==> src/rtl/hub75_rx.sv <==
// hub75_rx: HUB75 panel-interface receiver. Oversamples the panel lines on
// clk_in, rebuilds each shifted row pair into a column word at every latch
// pulse and delivers it on a valid/ready/last stream through a small FIFO.
// Optional build macro HUB75_RX_OE_COUNT_EN adds m_ton_cycles, the number of
// clk_in cycles with OE active during the row.
module hub75_rx #(
  parameter int NUM_COLS   = 64,
  parameter int ADDR_W     = 5,
  parameter int FIFO_DEPTH = 2
) (
  input  logic                    clk_in,
  input  logic                    rst_in,
  input  logic                    hub75_clk,
  input  logic                    hub75_latch,
  input  logic                    hub75_OE,
  input  logic [ADDR_W-1:0]       hub75_addr,
  input  logic [2:0]              hub75_rgb0,
  input  logic [2:0]              hub75_rgb1,
  output logic [3*NUM_COLS-1:0]   m_tdata_rgb0,
  output logic [3*NUM_COLS-1:0]   m_tdata_rgb1,
  output logic [ADDR_W-1:0]       m_taddr,
  output logic                    m_tcount_err,
`ifdef HUB75_RX_OE_COUNT_EN
  output logic [15:0]             m_ton_cycles,
`endif
  output logic                    m_tvalid,
  input  logic                    m_tready,
  output logic                    m_tlast,
  output logic                    overflow
);

  localparam int DW = 3 * NUM_COLS;
  localparam int CW = $clog2(NUM_COLS) + 1;
  localparam int PW = $clog2(FIFO_DEPTH);
`ifdef HUB75_RX_OE_COUNT_EN
  localparam int WW = 2 * DW + ADDR_W + 2 + 16;
`else
  localparam int WW = 2 * DW + ADDR_W + 2;
`endif

  // Synchroniser chains: [0] first stage, [1] synced value, [2] edge copy.
  logic [2:0]        clk_sy;
  logic [2:0]        latch_sy;
  logic [ADDR_W-1:0] addr_sy1, addr_sy2;
  logic [2:0]        rgb0_sy1, rgb0_sy2;
  logic [2:0]        rgb1_sy1, rgb1_sy2;

  logic              clk_rise;
  logic              latch_rise;
  logic              latch_pend;

  logic [DW-1:0]     shift_reg0, shift_reg1;
  logic [CW-1:0]     pix_cnt;

  logic [WW-1:0]     word_in;
  logic [WW-1:0]     mem [FIFO_DEPTH];
  logic [WW-1:0]     head;
  logic [PW:0]       wr_ptr, rd_ptr;
  logic              full, push, pop, wr_en;

  // Two-flop synchronisers plus a third copy for edge detection
  always_ff @(posedge clk_in or posedge rst_in) begin
    if (rst_in) begin
      clk_sy   <= '0;
      latch_sy <= '0;
      addr_sy1 <= '0;
      addr_sy2 <= '0;
      rgb0_sy1 <= '0;
      rgb0_sy2 <= '0;
      rgb1_sy1 <= '0;
      rgb1_sy2 <= '0;
    end else begin
      clk_sy   <= {clk_sy[1:0], hub75_clk};
      latch_sy <= {latch_sy[1:0], hub75_latch};
      addr_sy1 <= hub75_addr;
      addr_sy2 <= addr_sy1;
      rgb0_sy1 <= hub75_rgb0;
      rgb0_sy2 <= rgb0_sy1;
      rgb1_sy1 <= hub75_rgb1;
      rgb1_sy2 <= rgb1_sy1;
    end
  end

  assign clk_rise   = clk_sy[1] & ~clk_sy[2];
  assign latch_rise = latch_sy[1] & ~latch_sy[2];

  // Register the latch edge; the word is formed one cycle later so that a
  // pixel clocked in the same cycle as the latch edge is already shifted in
  // and counted, while a pixel in the push cycle belongs to the next row.
  always_ff @(posedge clk_in or posedge rst_in) begin
    if (rst_in) latch_pend <= 1'b0;
    else        latch_pend <= latch_rise;
  end

  // Pixel shift registers and saturating pixel counter
  always_ff @(posedge clk_in or posedge rst_in) begin
    if (rst_in) begin
      shift_reg0 <= '0;
      shift_reg1 <= '0;
      pix_cnt    <= '0;
    end else begin
      if (clk_rise) begin
        shift_reg0 <= {shift_reg0[DW-4:0], rgb0_sy2};
        shift_reg1 <= {shift_reg1[DW-4:0], rgb1_sy2};
      end
      if (latch_pend)
        pix_cnt <= clk_rise ? CW'(1) : '0;
      else if (clk_rise && pix_cnt != CW'(NUM_COLS + 1))
        pix_cnt <= pix_cnt + CW'(1);
    end
  end

`ifdef HUB75_RX_OE_COUNT_EN
  logic [1:0]  oe_sy;
  logic [15:0] on_cnt;

  // OE synchroniser and saturating on-time counter, restarted per row
  always_ff @(posedge clk_in or posedge rst_in) begin
    if (rst_in) begin
      oe_sy  <= '0;
      on_cnt <= '0;
    end else begin
      oe_sy <= {oe_sy[0], hub75_OE};
      if (latch_pend)
        on_cnt <= oe_sy[1] ? 16'd0 : 16'd1;
      else if (!oe_sy[1] && on_cnt != '1)
        on_cnt <= on_cnt + 16'd1;
    end
  end

  assign word_in = {on_cnt, shift_reg1, shift_reg0, addr_sy2,
                    (pix_cnt != CW'(NUM_COLS)), &addr_sy2};
`else
  logic unused_oe;
  assign unused_oe = hub75_OE;

  assign word_in = {shift_reg1, shift_reg0, addr_sy2,
                    (pix_cnt != CW'(NUM_COLS)), &addr_sy2};
`endif

  assign push  = latch_pend;
  assign pop   = m_tvalid & m_tready;
  assign full  = (wr_ptr - rd_ptr) == (PW + 1)'(FIFO_DEPTH);
  assign wr_en = push & (~full | pop);

  // FIFO pointers and sticky overflow flag
  always_ff @(posedge clk_in or posedge rst_in) begin
    if (rst_in) begin
      wr_ptr   <= '0;
      rd_ptr   <= '0;
      overflow <= 1'b0;
    end else begin
      if (wr_en) wr_ptr <= wr_ptr + (PW + 1)'(1);
      if (pop)   rd_ptr <= rd_ptr + (PW + 1)'(1);
      if (push && full && !pop) overflow <= 1'b1;
    end
  end

  // FIFO storage; contents are only observed through the valid-gated head
  always_ff @(posedge clk_in) begin
    if (wr_en) mem[wr_ptr[PW-1:0]] <= word_in;
  end

  // Head of FIFO drives the stream fields, forced to zero when empty
  always_comb begin
    m_tvalid     = (wr_ptr != rd_ptr);
    head         = m_tvalid ? mem[rd_ptr[PW-1:0]] : '0;
    m_tlast      = head[0];
    m_tcount_err = head[1];
    m_taddr      = head[ADDR_W+1:2];
    m_tdata_rgb0 = head[DW+ADDR_W+1:ADDR_W+2];
    m_tdata_rgb1 = head[2*DW+ADDR_W+1:DW+ADDR_W+2];
`ifdef HUB75_RX_OE_COUNT_EN
    m_ton_cycles = head[WW-1:WW-16];
`endif
  end

endmodule

==> config.mk <==
export PLATFORM = asap7
export DESIGN_NAME = hub75_rx
export DESIGN_NICKNAME = d
export VERILOG_FILES = /design/src/rtl/hub75_rx.sv
export SDC_FILE = /design/constraint.sdc
export NUM_CORES = 2
export LEC_CHECK = 0
export BUFFER_PORTS_ARGS = -buffer_cell BUFx2_ASAP7_75t_R
export CORE_MARGIN = 1.5
export CORE_UTILIZATION = 50
export CORNER = WC
export DETAILED_ROUTE_END_ITERATION = 7
export PLACE_DENSITY_LB_ADDON = 0.25
export RECOVER_POWER = 25
export SLEW_MARGIN = 20
export SYNTH_ARGS = -nofsm -noshare
export SYNTH_HDL_FRONTEND = slang
export SYNTH_SLANG_ARGS = --single-unit
==> constraint.sdc <==
# times in ps, capacitances in fF
create_clock -name clk_in -period 2050 [get_ports clk_in]
set_clock_uncertainty 5 [all_clocks]
set_input_delay 0 -clock clk_in [delete_from_list [all_inputs] [get_ports clk_in]]
set_output_delay 0 -clock clk_in [all_outputs]
set_load 2 [all_outputs]
[Word-level counts from Yosys, hierarchy flattened]
Memories as Yosys holds them, arrays and structs flattened.
Cells that the tools add are included.
Word-level totals
  bits in latches: 0
  bits in writable memories: 782
  flip-flop bits (word level): 425
  ROM bits: 0
  logic and storage cells: 44
  memories: 1
  input port bits: 17
  output and inout port bits: 393
Cells by class
  order comparisons: 0
  div/mod/pow operators: 0
  muxes and demuxes: 6
  add/subtract/negate cells: 4
  shift-type cells: 0
  multipliers: 0
  reductions and logical operators: 6
  equal/unequal tests: 4
  bitwise logic cells: 8
Memory list
  mem: words 2, bits a word 391, read ports 1, clocked after Yosys merged registers in 0, write ports 1, line 56  | logic [WW-1:0] mem [FIFO_DEPTH];
Operator list (count)
  391-bit 2-to-1 mux: 1
  7-bit 2-to-1 mux: 2
  7-bit != test (second input constant): 2
  7-bit by 1-bit adder with 7-bit output (second input constant): 1
  5-bit AND reduction: 1
  2-bit by 1-bit adder with 2-bit output (second input constant): 2
  1-bit AND: 4
  1-bit logical AND: 3
  1-bit 2-to-1 mux: 3
  1-bit inverter: 3
  2-bit equality test (second input constant): 1
  2-bit != test: 1
  2-bit nonzero test: 1
  2-bit subtractor: 1
  1-bit zero test: 1
  1-bit OR: 1

[Logic depth before layout (Yosys ltp)]
  depth after elaboration: 7
  depth in mapped cells: 8

[Least setup slack after synthesis]
OpenSTA, ideal clock, no wires.
  path type: reg-to-reg
  from: register wr_ptr[0]
  to: memory mem[1][320] (netlist name)
  path slack: 1634.6 ps
  data arrival time: 382.1 ps
  library setup time: 28.3 ps
  stages on the path, launching flop included: 9
  path buffers: 4
  data required time: 2016.7 ps
  cell sequence: DFFASRHQNx1 > BUFx6f > XOR2x1 > OA31x2 > BUFx6f > BUFx3 > BUFx3 > NAND2x1 > OA21x2
Between the ends
  word-level cells in the longest chain between the ends: 7
Ends and longest elaborated chain
  start, declared: line 58  | logic [PW:0] wr_ptr, rd_ptr;
  start signal, assigned: line 153  | if (wr_en) wr_ptr <= wr_ptr + (PW + 1)'(1);
  2-bit subtractor: line 143  | assign full = (wr_ptr - rd_ptr) == (PW + 1)'(FIFO_DEPTH);
  2-bit equality test: line 143
  1-bit inverter: line 144  | assign wr_en = push & (~full | pop);
  1-bit OR: line 144
  1-bit AND: line 144
  1-bit 2-to-1 mux: line 161  | if (wr_en) mem[wr_ptr[PW-1:0]] <= word_in;
  1-bit 2-to-1 mux (implied by the code): line 161
  end, declared: line 56
Parallel ways exist; a longest one is shown, timed or not.

[Final worst setup path]
  from: register clk_sy[1]
  to: register shift_reg1[165]
Between the ends
  word-level cells in the longest chain between the ends: 1
Ends and longest elaborated chain
  start, declared: line 42  | logic [2:0] clk_sy;
  start signal, assigned: line 73  | clk_sy <= {clk_sy[1:0], hub75_clk};
  1-bit AND: line 84  | assign clk_rise = clk_sy[1] & ~clk_sy[2];
  end signal, assigned: line 104  | shift_reg1 <= {shift_reg1[DW-4:0], rgb1_sy2};
  end, declared: line 52  | logic [DW-1:0] shift_reg0, shift_reg1;
Every way passes these cells.
A chain may end at the register's enable or synchronous reset.

==> results.toml <==
[pwr]
total_power_uw = 2700
p_leak_uw = 8.65
p_int_uw = 1690
p_clk_share_pct = 14.7
pwr-share-seq_pct = 38.5
peakVddDrop_uv = 1160
p_sw_uw = 997
power_density_nw_per_um2 = 3240
combPwrFrac_pct = 46.9
switching_share_pct = 36.9

[global_routing]
grt-ovfl-total = 0
grt_pass1_vias = 43700
grt.total_usage_pct = 10.1
grt_pass1_wl_mm = 24.7
grt_max_degree = 101

[clocking]
clk_latency_ps = 147
cts_buffer_depth = 3
clock_sinks = 1207
cts_htree_levels = 3
cts_buffers = 68
cts_root_buf = "BUFx8"
cts_tree = "built"
path_clk_slew_ps = 24
post-cts-setup-buffers = 0

[detailed_routing]
first_pass_iters = 4
routed_via_density = 7.95
wl_per_cell_um = 2.55
wirelength_mm = 16.1
drcViolationCount = 0
vias = 50200
drtAntennaViolNets = 0
drt-initial-drc-count = 1354

[die]
die_y_um = 42.9
num_rows = 147
die-area_um2 = 1840
die_w_um = 42.9
initial_utilization_pct = 50.3
ios = 410
core_um2 = 1580

[critical_path]
timing.reg2reg.setup_slack_ps = 830
worstPathArrival_ps = 1342
path_buf_inv = 4
cp_slowest_cell = "BUFx2"
slowest_delay_ps = 328
critPathKind = "reg -> reg"
critPathTopFamily = "buffers and inverters"
worstPathMaxFanout = 71
critPathCaptureType = "flip-flop"
cp.required_ps = 2172
start_kind = "flip-flop"
path_cells = "INVx1 > NAND2x1 > BUFx2 > BUFx5 > BUFx3 > AOI21x1"

[synthesis]
synthTopCellsByArea = "DFFHQNx1 29%, DFFASRHQNx1 20%, AOI21x1 11%, NAND2x1 8.6%, AND3x1 8.5%"
synth_cell_types = 27
syn_area_per_cell_um2 = 0.141
syn_area_um2 = 797
ys_ff_latch = 1207
synthCells = 5646
synth_top_area_share_pct = 28.6
netlist.top_cell.by_area = "DFFHQNx1"
yosysWarnings = 1
seq_area_frac_synth_pct = 48.8

[place]
port_buffers = 408
dp_slack_ps = 1018
dp_hpwl_mm = 9.47
finalWeightedCongestion = 0.543

[layout]
nNetsFinal = 5908
multi_input_comb_area_um2 = 317
ff_latch_area_um2 = 389
post_route_cells_drive_above_1_share_pct = 25.9
antennaDiodeCount = 0
final_common_cell = "NAND2x1"
synthToLayoutAreaGrowth_pct = 4.51
nFillCells = 7830
layout_common_cells = "785 x NAND2x1, 782 x DFFHQNx1, 779 x AND3x1"

[timing]
setup_viol = 0
slew-limit-headroom_pct = -100
setup_tns_ps = 0
fin_crit_sh_pct = 59.5
fin_ws_ps = 830
rsz0062_at_grt = "false"
clock.fmax_ghz = 0.820
post-route-min-period_ps = 1220
tightest_slew_ps = 641
hold_ws_ps = 21.1
final_max_slew_viol_count = 427
hold_viol = 0

[run]
cap_violations = 0

[status]
violations = "max-slew violations"
status = "finished, violations left"

[worst_hold_path]
holdCritPathClass = "in -> reg"
==> synth_stat cells, drive strengths merged <==
cell and count:
OA21 391, XOR2 1, OA211 392, XNOR2 6, OR2 1, OR5 2, AOI21 777, OA31 2
NAND3 1, DFFHQN 782, AND3 779, AND2 4, TIEHI 1, NAND2 787, BUF 867, DFFASRHQN 425
AND4 2, OR4 6, NOR2 2, INV 414, OAI21 2, AO21 2
==> area by class of cell <==
class                           instances  area share (%)
Sequential cell                      1207            46.7
Multi-Input combinational cell       3157            38.1
Timing Repair Buffer                  618            6.22
Clock buffer                          106            3.09
Tie cell                              425            2.23
Inverter                              414            2.17
Tap cell                              368            1.29
Clock inverter                         15           0.221
==> worst reg2reg max path, stage delays in order, from the launching register on <==
cell	delay (ps)
DFFASRHQNx1	99
INVx1	98
NAND2x1	236
BUFx2	329
BUFx5	211
BUFx3	184
AOI21x1	42
==> state kept, by name, indices dropped and copies added, names as in the netlist, 5 cells and up <==
register    cells
addr_sy2        5
shift_reg0    192
addr_sy1        5
mem           782
pix_cnt         7
shift_reg1    192
==> what timing repair did <==
item                                    4_1_cts  5_1_grt
endpoints found under the hold margin        99        0
endpoints found under the setup margin        0        0
hold buffers                                103        0
==> power by group through the flow <==
stage,sequential [uW],clock (uW),combinational (uW)
after CTS,1040,399,1270
after global routing,1050,415,1340
after global placement,1060,0,1260
after floorplan,1040,0,1120
final,1040,396,1270
after detailed placement,1060,0,1260
==> routing by layer <==
metal / up-vias / routed length (um) / global-route usage [%]
M6: 0 / 9 / 0
M3: 2514 / 7900 / 20.5
M4: 341 / 1430 / 1.91
M7: - / 0 / 0
M5: 3 / 310 / 1.56
M2: 28800 / 6440 / 25.6
M1: 18500 / - / -
==> logic make-up (layout without fill, tap and decap cells) <==
group,count (synthesis),after routing,share of synthesized area [%]
AOI/OAI and AO/OA,1566,1566,22.2
buffers and inverters,1281,1153,11.4
xor gates and xnor gates,7,7,0.143
DFF,1207,1207,48.8
and+or+nand+nor,1584,1584,17.4
other,1,425,0.00549
==> per-stage QoR <==
step / util [%] / std cells / instance area, um^2
2_1_floorplan: - / 6070 / 816
5_1_grt: 52.6 / 6310 / 833
6_report: 52.6 / 6310 / 833
4_1_cts: 52.3 / 6284 / 828
3_5_place_dp: 50.0 / 6060 / 793
3_3_place_gp: 50.0 / 6058 / 792
==> final timing paths <==
path | start | end | cells past startpoint
worst max-delay path | clk_sy[1] | shift_reg1[165] | 6
worst min-delay path | hub75_rgb0[2] | rgb0_sy1[2] | 7
worst max register to register | clk_sy[1] | shift_reg1[165] | 6
worst min register to register | rgb0_sy1[1] | rgb0_sy2[1] | 1
max in group asynchronous | rst_in | shift_reg0[168] | 9
min in group asynchronous | rst_in | shift_reg1[92] | 7
No activity file was read; power rests on OpenSTA's default activity.
